--- src/rtl/alu_pkg.sv ---
// Shared definitions for the ALU issue stage.
//   - 4-bit ALU operation codes presented to the ALU (OP_INVALID makes the ALU yield 0)
//   - 3-bit main-control ALUOp type codes
//   - R-type funct field constants
//   - decode_alu_op(): ALUOp type + funct -> ALU operation code
package alu_pkg;

    localparam logic [3:0] ALU_AND    = 4'b0000;
    localparam logic [3:0] ALU_OR     = 4'b0001;
    localparam logic [3:0] ALU_NOR    = 4'b0010;
    localparam logic [3:0] ALU_ADD    = 4'b0011;
    localparam logic [3:0] ALU_SUB    = 4'b0100;
    localparam logic [3:0] ALU_LUI    = 4'b0101;
    localparam logic [3:0] ALU_SLL    = 4'b0110;
    localparam logic [3:0] ALU_SRL    = 4'b0111;
    localparam logic [3:0] OP_INVALID = 4'hF;

    localparam logic [2:0] ALUOP_ADD   = 3'b000;
    localparam logic [2:0] ALUOP_SUB   = 3'b001;
    localparam logic [2:0] ALUOP_RTYPE = 3'b010;
    localparam logic [2:0] ALUOP_OR    = 3'b011;
    localparam logic [2:0] ALUOP_AND   = 3'b100;
    localparam logic [2:0] ALUOP_LUI   = 3'b101;

    localparam logic [5:0] FUNCT_SLL  = 6'h00;
    localparam logic [5:0] FUNCT_SRL  = 6'h02;
    localparam logic [5:0] FUNCT_ADD  = 6'h20;
    localparam logic [5:0] FUNCT_ADDU = 6'h21;
    localparam logic [5:0] FUNCT_SUB  = 6'h22;
    localparam logic [5:0] FUNCT_SUBU = 6'h23;
    localparam logic [5:0] FUNCT_AND  = 6'h24;
    localparam logic [5:0] FUNCT_OR   = 6'h25;
    localparam logic [5:0] FUNCT_NOR  = 6'h27;

    function automatic logic [3:0] decode_alu_op(input logic [2:0] op_type,
                                                 input logic [5:0] funct);
        logic [3:0] op;
        op = OP_INVALID;
        case (op_type)
            ALUOP_ADD: op = ALU_ADD;
            ALUOP_SUB: op = ALU_SUB;
            ALUOP_OR:  op = ALU_OR;
            ALUOP_AND: op = ALU_AND;
            ALUOP_LUI: op = ALU_LUI;
            ALUOP_RTYPE: begin
                case (funct)
                    FUNCT_ADD, FUNCT_ADDU: op = ALU_ADD;
                    FUNCT_SUB, FUNCT_SUBU: op = ALU_SUB;
                    FUNCT_AND:             op = ALU_AND;
                    FUNCT_OR:              op = ALU_OR;
                    FUNCT_NOR:             op = ALU_NOR;
                    FUNCT_SLL:             op = ALU_SLL;
                    FUNCT_SRL:             op = ALU_SRL;
                    default:               op = OP_INVALID;
                endcase
            end
            default: op = OP_INVALID;
        endcase
        return op;
    endfunction

endpackage

--- src/rtl/alu_issue_skid.sv ---
// Generic 2-entry valid/ready skid buffer with registered in_ready.
// Ports:
//   clk, reset (sync, active-high), flush (sync clear of both entries)
//   in_valid/in_ready/in_data   : upstream handshake and payload
//   out_valid/out_ready/out_data: downstream handshake and payload (main entry)
// Parameters: PAYLOAD_W payload width, RESET_VAL payload value after reset/flush.
//
// state    | meaning
// ---------+-------------------------------------------------
// ST_EMPTY | no entry held, out_valid=0
// ST_ONE   | main entry presented, skid empty
// ST_FULL  | main entry presented, skid holds next entry, in_ready=0
module alu_issue_skid
    import alu_pkg::*;
#(
    parameter int unsigned             PAYLOAD_W = 8,
    parameter logic [PAYLOAD_W-1:0]    RESET_VAL = '0
) (
    input  logic                 clk,
    input  logic                 reset,
    input  logic                 flush,
    input  logic                 in_valid,
    output logic                 in_ready,
    input  logic [PAYLOAD_W-1:0] in_data,
    output logic                 out_valid,
    input  logic                 out_ready,
    output logic [PAYLOAD_W-1:0] out_data
);

    typedef enum logic [1:0] {
        ST_EMPTY = 2'd0,
        ST_ONE   = 2'd1,
        ST_FULL  = 2'd2
    } state_t;

    state_t                 state_q, state_d;
    logic [PAYLOAD_W-1:0]   main_q, main_d;
    logic [PAYLOAD_W-1:0]   skid_q, skid_d;
    logic                   in_ready_q, in_ready_d;
    logic                   accept;
    logic                   retire;

    always_comb begin
        state_d  = state_q;
        main_d   = main_q;
        skid_d   = skid_q;
        accept   = in_valid && in_ready_q;
        retire   = (state_q != ST_EMPTY) && out_ready;

        case (state_q)
            ST_EMPTY: begin
                if (accept) begin
                    main_d  = in_data;
                    state_d = ST_ONE;
                end
            end
            ST_ONE: begin
                if (accept && retire) begin
                    main_d = in_data;
                end else if (accept) begin
                    skid_d  = in_data;
                    state_d = ST_FULL;
                end else if (retire) begin
                    state_d = ST_EMPTY;
                end
            end
            ST_FULL: begin
                // in_ready is low here, so only a retire can happen
                if (retire) begin
                    main_d  = skid_q;
                    state_d = ST_ONE;
                end
            end
            default: state_d = ST_EMPTY;
        endcase

        if (flush) begin
            state_d = ST_EMPTY;
            main_d  = RESET_VAL;
            skid_d  = RESET_VAL;
        end

        // Registered ready: derived from next state, so out_ready never
        // reaches in_ready combinationally.
        in_ready_d = (state_d != ST_FULL);
    end

    always_ff @(posedge clk) begin
        if (reset) begin
            state_q    <= ST_EMPTY;
            main_q     <= RESET_VAL;
            skid_q     <= RESET_VAL;
            in_ready_q <= 1'b1;
        end else begin
            state_q    <= state_d;
            main_q     <= main_d;
            skid_q     <= skid_d;
            in_ready_q <= in_ready_d;
        end
    end

    assign in_ready  = in_ready_q;
    assign out_valid = (state_q != ST_EMPTY);
    assign out_data  = main_q;

endmodule

--- src/rtl/alu_op_issue.sv ---
// ALU issue stage: decodes ALUOp type + R-type funct into the 4-bit ALU
// operation and queues it with operands A/B and shamt in a 2-entry skid
// buffer between ID decode and the EX pipeline register.
// Ports:
//   clk, reset (sync, active-high), flush (sync clear of buffered entries)
//   in_valid/in_ready, alu_op_type, funct, shamt_in, a_in, b_in : decode side
//   out_valid/out_ready, alu_operation, a_out, b_out, shamt_out : ALU side
// Optional feature macro ALU_ISSUE_ILLEGAL_EN adds:
//   illegal_op   : travels with each entry, 1 when decode produced OP_INVALID
//   illegal_seen : sticky, set on accept of an illegal entry, cleared only by reset
module alu_op_issue
    import alu_pkg::*;
#(
    parameter int unsigned DATA_W  = 32,
    parameter int unsigned SHAMT_W = 5
) (
    input  logic               clk,
    input  logic               reset,
    input  logic               flush,
    input  logic               in_valid,
    output logic               in_ready,
    input  logic [2:0]         alu_op_type,
    input  logic [5:0]         funct,
    input  logic [SHAMT_W-1:0] shamt_in,
    input  logic [DATA_W-1:0]  a_in,
    input  logic [DATA_W-1:0]  b_in,
    output logic               out_valid,
    input  logic               out_ready,
    output logic [3:0]         alu_operation,
    output logic [DATA_W-1:0]  a_out,
    output logic [DATA_W-1:0]  b_out,
    output logic [SHAMT_W-1:0] shamt_out
`ifdef ALU_ISSUE_ILLEGAL_EN
    ,
    output logic               illegal_op,
    output logic               illegal_seen
`endif
);

`ifdef ALU_ISSUE_ILLEGAL_EN
    localparam int unsigned ILL_W = 1;
`else
    localparam int unsigned ILL_W = 0;
`endif
    localparam int unsigned PAYLOAD_W = 4 + 2 * DATA_W + SHAMT_W + ILL_W;
    // Operation code sits in the top bits so the reset value is simply F followed by zeros.
    localparam logic [PAYLOAD_W-1:0] RESET_VAL = {OP_INVALID, {(PAYLOAD_W-4){1'b0}}};

    logic [3:0]           dec_op;
    logic [PAYLOAD_W-1:0] in_data;
    logic [PAYLOAD_W-1:0] out_data;

    always_comb begin
        dec_op = decode_alu_op(alu_op_type, funct);
`ifdef ALU_ISSUE_ILLEGAL_EN
        in_data = {dec_op, a_in, b_in, shamt_in, (dec_op == OP_INVALID)};
`else
        in_data = {dec_op, a_in, b_in, shamt_in};
`endif
    end

    alu_issue_skid #(
        .PAYLOAD_W (PAYLOAD_W),
        .RESET_VAL (RESET_VAL)
    ) u_skid (
        .clk       (clk),
        .reset     (reset),
        .flush     (flush),
        .in_valid  (in_valid),
        .in_ready  (in_ready),
        .in_data   (in_data),
        .out_valid (out_valid),
        .out_ready (out_ready),
        .out_data  (out_data)
    );

`ifdef ALU_ISSUE_ILLEGAL_EN
    assign {alu_operation, a_out, b_out, shamt_out, illegal_op} = out_data;

    logic illegal_seen_q, illegal_seen_d;

    // A flush cycle never accepts, so it cannot set the sticky flag; flush
    // does not clear it either.
    always_comb begin
        illegal_seen_d = illegal_seen_q
                       | (in_valid & in_ready & ~flush & (dec_op == OP_INVALID));
    end

    always_ff @(posedge clk) begin
        if (reset) begin
            illegal_seen_q <= 1'b0;
        end else begin
            illegal_seen_q <= illegal_seen_d;
        end
    end

    assign illegal_seen = illegal_seen_q;
`else
    assign {alu_operation, a_out, b_out, shamt_out} = out_data;
`endif

endmodule

--- config.mk ---
export PLATFORM = ihp-sg13g2
export DESIGN_NAME = alu_op_issue
export DESIGN_NICKNAME = d
export VERILOG_FILES = /design/src/rtl/alu_pkg.sv /design/src/rtl/alu_issue_skid.sv /design/src/rtl/alu_op_issue.sv
export SDC_FILE = /design/constraint.sdc
export NUM_CORES = 1
export LEC_CHECK = 0
export BUFFER_PORTS_ARGS = -buffer_cell sg13g2_buf_2
export CORE_MARGIN = 20
export CORE_UTILIZATION = 45
export DETAILED_ROUTE_END_ITERATION = 16
export HOLD_SLACK_MARGIN = 0.1
export MAX_ROUTING_LAYER = Metal4
export PLACE_DENSITY_LB_ADDON = 0.12
export SYNTH_ARGS = -nofsm -noshare
export SYNTH_HDL_FRONTEND = slang
export SYNTH_SLANG_ARGS = --single-unit
--- constraint.sdc ---
create_clock -name clk -period 1.35 [get_ports clk]
set_clock_uncertainty 0.1 [all_clocks]
set_input_delay 0.0675 -clock clk [delete_from_list [all_inputs] [get_ports clk]]
set_output_delay 0.0675 -clock clk [all_outputs]
set_load 0.005 [all_outputs]
==> results of run 1 <==
[state kept, by name, summed over array words and instances (netlist names)]
register         count
u_skid.skid_q       73
u_skid.in_ready      1
u_skid.out_data     73
u_skid.state_q       2
[power by group through the flow]
stage	Sequential (mW)	Combinational, mW	Clock, mW
after floorplan	6.19	0.519	0
after global placement	6.20	0.800	0
after detailed placement	6.20	0.803	0
after CTS	6.15	0.966	5.14
after global routing	6.16	1.08	5.37
final	6.15	0.970	5.09
[what timing repair did]
item                                   4_1_cts  5_1_grt
setup endpoints to repair                    2      102
cloned                                       0        0
endpoints found under the hold margin      149        0
hold buffers                                88        0
gates resized for setup                      1       14
setup buffers                                0        3
pin swaps                                    1        7
[worst paths after layout]
check	end	slack [ns]
max	u_skid.out_data[71]	0.03
min	u_skid.skid_q[34]	0.15
max reg2reg	u_skid.skid_q[56]	0.09
min reg2reg	u_skid.skid_q[67]	0.19
[routing by layer]
metal	up-vias	part of all wire	wire, um
Metal5	-	0	0
Metal4	0	0.027	755
Metal3	92	0.43	12100
Metal2	2820	0.55	15600
Metal1	3527	-	-
[logic make-up after synthesis]
kind of cell	after synthesis	synth area share
simple gates	392	0.252
flops	149	0.529
compound gates	96	0.0668
mux	69	0.0907
buf+inv	67	0.0613
other cells	1	0.000526
[synthesized netlist by cell type (all sizes together)]
master,instances
a21o,3
a21oi,75
a221oi,5
a22oi,4
and2,1
buf,62
dfrbpq,149
inv,5
mux2,69
nand2,142
nand2b,6
nand3,4
nand3b,1
nand4,1
nor2,150
nor2b,5
nor3,76
nor4,2
o21ai,9
or2,4
tiehi,1
[through the flow]
stage                     cell area (um^2)   util  worst slack (ns)
after floorplan                      14900      -             0.204
after global routing                 19500  0.656           -0.0520
final                                19500  0.656            0.0289
after CTS                            19500  0.655           0.00569
after detailed placement             16500  0.554          -0.00281
after global placement               16500  0.554            0.0680
[worst max-delay path: stages]
cell and delay, ns:
dlygate4sd3_1 0.35, buf_2 0.09, inv_1 0.08, o21ai_1 0.12
nand3_1 0.12, a221oi_1 0.13, dlygate4sd3_1 0.42, a221oi_1 0.08
[cell type report]
cell class                 count  area share
multi-input combinational    557       0.290
timing repair buffer         343       0.198
clock buffer                  49      0.0771
sequential                   149       0.374
clock inverter                11     0.00307
tie                          149      0.0555
inverter                       5     0.00140
==> results.json, run 1 <==
{
  "dp.cells": 1114,
  "cts_sinks": 149,
  "place_hpwl_mm": 21.0,
  "min-delay-start": "b_in[29]",
  "port_buffers": 157,
  "fp.dieH_um": 215,
  "critical_path_class": "in2reg",
  "p_leak_nw": 783,
  "first_pass_iters": 4,
  "mostFrequentLayoutCells": "buf_2, dfrbpq_1, tiehi",
  "setup-violations-final": 0,
  "taps": 0,
  "ios": 158,
  "arrival_ns": 1.46,
  "period_needed_ns": 1.32,
  "comb_power_share": 0.079,
  "cts_buffers": 49,
  "root_buffer": "buf_8",
  "detail_route.wirelength_mm": 28.4,
  "grtUsageTotal": 0.115,
  "wl_per_cell_um": 22.5,
  "die_area_um2": 46300,
  "finalCritPeriodShare": 0.979,
  "required_ns": 1.49,
  "seq_area_frac_synth": 0.529,
  "start_util": 0.464,
  "busiest_layer": "Metal2",
  "clk_latency_ns": 0.37,
  "grt_overflow": 0,
  "clk_path_buf_depth": 3,
  "crit_start": "funct[2]",
  "die_w_um": 215,
  "cts_tree": "done",
  "netSwitchingFraction": 0.169,
  "r2r_cells": 8,
  "grt_start_max_net_pins": 17,
  "p_int_mw": 10.1,
  "clock.fmax_mhz": 757,
  "final_cell_count_no_fill": 1263,
  "multi_input_area_um2": 5660,
  "rows": 45,
  "final-hold-violation-count": 0,
  "cp_max_fo": 4,
  "rsz0062_at_grt": "true",
  "status": "finished with violations",
  "syn_to_final_growth_pct": 41.3,
  "powerDensity_nw_per_um2": 626,
  "p_seq_frac": 0.504,
  "grt_pass1_vias": 6860,
  "vias_per_cell": 5.10,
  "drc": 0,
  "synthDistinctLibCells": 28,
  "drtAntennaViolNets": 0,
  "p_sw_mw": 2.07,
  "tightest_slew_ns": 0.200,
  "holdWs_ns": 0.150,
  "syn_avg_cell_area_um2": 17.8,
  "violations": "fanout limit",
  "yosys.area.top_type": "dfrbpq_1",
  "grtUsagemetal2": 0.207,
  "total_power_mw": 12.2,
  "synth_area_um2": 13800,
  "cts_max_level": 5,
  "start_kind": "input port",
  "reg2reg_from": "u_skid.in_ready",
  "netlist.area_leader.share": 0.529,
  "layout_commonest_cell": "buf_2",
  "syn-instance-count": 774,
  "holdCritPathClass": "in2reg",
  "tns_ns": 0,
  "gp_congestion": 0.640,
  "fillerInstances": 1462,
  "grt_pass1_wl_mm": 44.2,
  "num_vias": 6439,
  "fp.coreArea_um2": 29700,
  "drt_iter0_markers": 319,
  "drv_fanout": 1,
  "diodes": 0,
  "use_metal4": 0.00433,
  "drive_gt1_frac": 0.268,
  "synth_area_leaders": "dfrbpq_1, mux2_1, nand2_1",
  "endpoint_kind": "flop",
  "max_slew_margin": 0.920,
  "fin_nets": 1337,
  "drv_slew": 0,
  "min_path_cells": 4,
  "use_metal3": 0.129,
  "cap_violations": 0,
  "clockPowerShare": 0.417,
  "max-vdd-ir-drop_mv": 10.4,
  "grt_antenna_before_repair": 0,
  "ys_ff_latch": 149,
  "regArea_um2": 7300,
  "cts.clk_slew.worst_paths_ns": 0.03,
  "yosysWarnings": 1
}
No activity file was read; power rests on OpenSTA's default activity.
==> run 2, diff against run 1 <==
--- a/config.mk
+++ b/config.mk
@@ -5,6 +5,7 @@
 export SDC_FILE = /design/constraint.sdc
 export NUM_CORES = 1
 export LEC_CHECK = 0
+export ABC_AREA = 1
 export BUFFER_PORTS_ARGS = -buffer_cell sg13g2_buf_2
 export CORE_MARGIN = 20
 export CORE_UTILIZATION = 45
@@ -12,6 +13,7 @@
 export HOLD_SLACK_MARGIN = 0.1
 export MAX_ROUTING_LAYER = Metal4
 export PLACE_DENSITY_LB_ADDON = 0.12
+export RECOVER_POWER = 100
 export SYNTH_ARGS = -nofsm -noshare
 export SYNTH_HDL_FRONTEND = slang
 export SYNTH_SLANG_ARGS = --single-unit
==> results.json, run 2 <==
{
  "status": "finished with violations",
  "violations": "fanout limit",
  "synth_area_leaders": "dfrbpq_1, a21oi_1, o21ai_1",
  "netlist_top_cells_count": "a21oi_1, dfrbpq_1, o21ai_1",
  "min-delay-start": "funct[2]",
  "dp.cells": 1146,
  "min_to": "u_skid.skid_q[70]",
  "cts_max_level": 5,
  "taps": 0,
  "cts_sinks": 149,
  "fp.dieH_um": 209,
  "multi_input_area_um2": 4340,
  "period_needed_ns": 1.31,
  "ys_ff_latch": 149,
  "place_hpwl_mm": 19.9,
  "final-hold-violation-count": 0,
  "setup-violations-final": 0,
  "finalCritPeriodShare": 0.973,
  "fillerInstances": 1452,
  "yosysWarnings": 1,
  "tightest_slew_ns": 0.203,
  "tns_ns": 0,
  "required_ns": 1.50,
  "drt_iter0_markers": 218,
  "vias_per_cell": 5.09,
  "wl_per_cell_um": 20.7,
  "p_leak_nw": 728,
  "wl_metal2_mm": 14.7,
  "cts.clk_slew.worst_paths_ns": 0.03,
  "port_buffers": 157,
  "ios": 158,
  "placed_area_um2": 15600,
  "root_buffer": "buf_8",
  "netlist.area_leader.share": 0.566,
  "layout_commonest_cell": "a21oi_1",
  "diodes": 0,
  "fin_ws_ns": 0.0370,
  "num_vias": 6553,
  "reg2reg_slack_ns": 0.11,
  "drc": 0,
  "drive_gt1_frac": 0.141,
  "total_power_mw": 11.9,
  "cts_tree": "done",
  "cts_buffers": 49,
  "yosysMostFrequentCell": "a21oi_1",
  "rsz0062_at_grt": "false",
  "gp_congestion": 0.676,
  "drv_slew": 0,
  "die_area_um2": 43800,
  "final_core_util": 0.653,
  "drtAntennaViolNets": 0,
  "grt_overflow": 0,
  "holdWs_ns": 0.127,
  "cp_max_fo": 4,
  "clk_latency_ns": 0.37,
  "max-vdd-ir-drop_mv": 10.9,
  "start_util": 0.459,
  "grt_pass1_vias": 6865,
  "final_cell_count_no_fill": 1288,
  "arrival_ns": 1.47,
  "syn_to_final_growth_pct": 42.4,
  "holdCritPathClass": "in2reg",
  "grt_start_max_net_pins": 17,
  "endpoint_kind": "flop",
  "reg2reg_to": "u_skid.skid_q[1]",
  "fp.coreArea_um2": 28100,
  "critical_path_class": "in2reg",
  "syn-instance-count": 790,
  "design_area_um2": 18400,
  "max_slew_margin": 0.919,
  "powerDensity_nw_per_um2": 649,
  "wl_metal3_mm": 11.4,
  "grt_pass1_wl_mm": 42.4,
  "yosys.area.top_type": "dfrbpq_1",
  "die_w_um": 209,
  "fin_nets": 1362,
  "grtUsageTotal": 0.113,
  "grt_antenna_before_repair": 0,
  "metal4_length_um": 538,
  "start_kind": "input port",
  "seq_area_frac_synth": 0.566,
  "min_path_cells": 7,
  "synth_area_um2": 12900,
  "rows": 44,
  "clk_path_buf_depth": 3,
  "synth_flop_cell": "dfrbpq_1",
  "reg2reg_from": "u_skid.in_ready",
  "detail_route.wirelength_mm": 26.7,
  "regArea_um2": 7300,
  "r2r_cells": 8,
  "clock.fmax_mhz": 762,
  "preCtsSetupSlack_ns": 0.0828,
  "first_pass_iters": 4,
  "synthDistinctLibCells": 27,
  "mostFrequentLayoutCells": "a21oi_1, buf_1, dfrbpq_1, tiehi, o21ai_1",
  "cap_violations": 0,
  "drv_fanout": 1,
  "syn_avg_cell_area_um2": 16.3
}
-- run 2: cell types whose count changed after synthesis, sizes merged, moves of 5 or more --
cell    delta
a221oi     -5
nand3      +6
mux2      -69
nand2    -120
nor2      -71
nor3      -69
inv       +80
o21ai    +134
a21oi    +145
-- run 2: report_power, final --
group	internal (mW)	switching (mW)
logic	0.344	0.370
registers	6.09	0.0355
clock network	3.53	1.53
total	9.97	1.94
-- run 2: cell families (layout without fill, tap and decap cells) --
family,count (synthesis),in the layout,synth area share
AND/OR/NAND/NOR,127,127,0.0812
other,1,149,0.000563
buffers and inverters,149,499,0.0958
flip-flops,149,149,0.566
AO/OA/AOI/OAI,364,364,0.256
-- run 2: worst max path at each step --
stage	startpoint	end	slack, ns	cells past startpoint
global placement	u_skid.state_q[1]	u_skid.out_data[31]	0.16	8
floorplan	u_skid.state_q[0]	u_skid.out_data[49]	0.38	8
finish	funct[1]	u_skid.out_data[69]	0.04	10
detailed placement	flush	u_skid.skid_q[10]	0.08	8
global route	u_skid.state_q[0]	u_skid.out_data[31]	0.004	8
CTS	alu_op_type[1]	u_skid.out_data[69]	0.03	11
-- run 2: worst max-delay path: stages --
cell,delay [ns]
dlygate4sd3_1,0.36
buf_2,0.10
nand3_1,0.04
dlygate4sd3_1,0.38
nand2_2,0.05
nor2b_1,0.11
nor3_2,0.15
nand3_1,0.11
nand2_1,0.06
nand2_2,0.04
-- run 2: what timing repair did --
| action | CTS | global route |
|---|---|---|
| hold endpoints to repair | 149 | 0 |
| hold buffers | 83 | 0 |
| setup buffers | 0 | 0 |
| gates resized for setup | 0 | 14 |
| endpoints found under the setup margin | 0 | 37 |
-- run 2: layer usage --
layer	GRT usage	part of all wire	vias up
Metal2	0.212	0.55	2845
Metal5	-	0	-
Metal3	0.124	0.43	82
Metal4	0.000705	0.020	0
Metal1	-	-	3626
-- run 2: layout make-up --
cell class,count,area share
inverters,85,0.0255
repair buffers,354,0.196
clock buffers,49,0.0819
multi-input cells,491,0.236
clock inverters,11,0.00326
tie cells,149,0.0589
flip-flops and latches,149,0.398
==> run 3, diff against run 2 <==
--- a/config.mk
+++ b/config.mk
@@ -7,8 +7,10 @@
 export LEC_CHECK = 0
 export ABC_AREA = 1
 export BUFFER_PORTS_ARGS = -buffer_cell sg13g2_buf_2
+export CELL_PAD_IN_SITES_DETAIL_PLACEMENT = 0
+export CELL_PAD_IN_SITES_GLOBAL_PLACEMENT = 1
 export CORE_MARGIN = 20
-export CORE_UTILIZATION = 45
+export CORE_UTILIZATION = 44
 export DETAILED_ROUTE_END_ITERATION = 16
 export HOLD_SLACK_MARGIN = 0.1
 export MAX_ROUTING_LAYER = Metal4
==> results.json, run 3 (synthesis gave the netlist of run 2 again) <==
{
  "status": "finished with violations",
  "violations": "fanout limit",
  "cts_tree": "done",
  "start_kind": "input port",
  "crit_top_cell": "dlygate4sd3_1",
  "fin_nets": 1377,
  "r2r_cells": 8,
  "fillerInstances": 1492,
  "cts_buffers": 49,
  "gp_congestion": 0.678,
  "final_cell_count_no_fill": 1303,
  "required_ns": 1.48,
  "drtAntennaViolNets": 0,
  "final-hold-violation-count": 0,
  "max_slew_margin": 0.923,
  "start_util": 0.454,
  "max-vdd-ir-drop_mv": 9.27,
  "busiest_layer": "Metal2",
  "grt_start_max_net_pins": 17,
  "wl_per_cell_um": 20.8,
  "preCtsSetupSlack_ns": 0.104,
  "setup-violations-final": 0,
  "clk_latency_ns": 0.37,
  "tightest_slew_ns": 0.194,
  "final_core_util": 0.651,
  "grt_pass1_wl_mm": 42.5,
  "mostFrequentLayoutCells": "a21oi_1, buf_1, dfrbpq_1, tiehi, o21ai_1",
  "p_sw_mw": 1.96,
  "detail_route.wirelength_mm": 27.0,
  "grt_antenna_before_repair": 0,
  "cts_sinks": 149,
  "reg2reg_from": "u_skid.state_q[0]",
  "crit_start": "funct[0]",
  "cts.clk_slew.worst_paths_ns": 0.03,
  "drv_fanout": 1,
  "comb_power_share": 0.060,
  "placed_area_um2": 15600,
  "die_w_um": 211,
  "port_buffers": 157,
  "ios": 158,
  "cpPeakStageDelay_ns": 0.39,
  "cp_max_fo": 4,
  "p_leak_nw": 738,
  "fp.dieH_um": 211,
  "p_seq_frac": 0.513,
  "use_metal4": 0,
  "grt_pass1_vias": 6878,
  "endpoint_kind": "flop",
  "arrival_ns": 1.45,
  "cap_violations": 0,
  "cp_slowest_cell": "dlygate4sd3_1",
  "grtUsagemetal2": 0.196,
  "min_path_cells": 4,
  "netSwitchingFraction": 0.164,
  "drv_slew": 0,
  "rsz0062_at_grt": "true",
  "fin_ws_ns": 0.0284,
  "layout_commonest_cell": "a21oi_1",
  "clk_path_buf_depth": 3,
  "syn_to_final_growth_pct": 43.6,
  "clock.fmax_mhz": 757,
  "critical_path_class": "in2reg",
  "clockPowerShare": 0.426,
  "p_int_mw": 9.97,
  "finalCritPeriodShare": 0.979,
  "grt_overflow": 0,
  "period_needed_ns": 1.32,
  "root_buffer": "buf_8",
  "use_metal3": 0.134,
  "taps": 0,
  "fp.coreArea_um2": 28400,
  "design_area_um2": 18500,
  "rows": 44,
  "holdCritPathClass": "in2reg",
  "min-delay-start": "a_in[4]",
  "vias_per_cell": 4.98,
  "place_hpwl_mm": 20.3,
  "dp.cells": 1152,
  "crit_chain": "dlygate4sd3_1 -> buf_2 -> inv_1 -> nand3_1 -> dlygate4sd3_1 -> nand2_2 -> nor2b_2 -> nor2_2 -> and2_1 -> o21ai_1",
  "first_pass_iters": 4,
  "powerDensity_nw_per_um2": 645,
  "num_vias": 6483,
  "die_area_um2": 44600,
  "drive_gt1_frac": 0.132,
  "drc": 0,
  "drt_iter0_markers": 178,
  "cts_max_level": 5,
  "grtUsageTotal": 0.112,
  "diodes": 0
}
-- run 3: power by group through the flow --
stage | sequential [mW] | clock [mW] | combinational (mW)
floorplan | 6.17 | 0 | 0.320
global placement | 6.17 | 0 | 0.575
detailed placement | 6.18 | 0 | 0.576
CTS | 6.13 | 5.15 | 0.737
global route | 6.13 | 5.39 | 0.801
finish | 6.13 | 5.09 | 0.719
-- run 3: what timing repair did --
action,in CTS,in global routing
setup buffers,0,2
setup endpoints to repair,0,11
hold buffers,89,0
gates resized for setup,0,6
hold endpoints to repair,149,0
-- run 3: final cells by class --
cell class,count,area (um^2),area share
Sequential cell,149,7300,0.394
Inverter,85,474,0.0256
Clock buffer,49,1500,0.0812
Tie cell,149,1080,0.0584
Timing Repair Buffer,369,3730,0.202
Clock inverter,11,59.9,0.00323
Multi-Input combinational cell,491,4360,0.236
-- run 3: per-stage QoR --
step | total power, mW | hold slack, ns | setup TNS (ns)
5_1_grt | 12.3 | 0.159 | -0.00153
4_1_cts | 12.0 | 0.164 | 0
3_3_place_gp | 6.75 | 0.178 | 0
3_5_place_dp | 6.75 | 0.183 | 0
2_1_floorplan | 6.49 | 0.104 | 0
6_report | 11.9 | 0.184 | 0
-- run 3: per-layer routing --
metal	vias up	routed length, um	part of all wire
Metal5	-	0	0
Metal2	2778	14700	0.54
Metal4	0	237	0.0088
Metal1	3659	-	-
Metal3	46	12100	0.45
-- run 3: path summary, 6_finish.rpt --
path | end | slack (ns)
max reg2reg | u_skid.skid_q[59] | 0.12
min | u_skid.skid_q[41] | 0.18
max | u_skid.skid_q[71] | 0.03
min reg2reg | u_skid.skid_q[19] | 0.19
-- run 3: critical path, delay by kind of cell --
| kind | cells | cell delay [ns] |
|---|---|---|
| buf+inv | 4 | 0.91 |
| simple gates | 5 | 0.38 |
| compound gates | 1 | 0.09 |
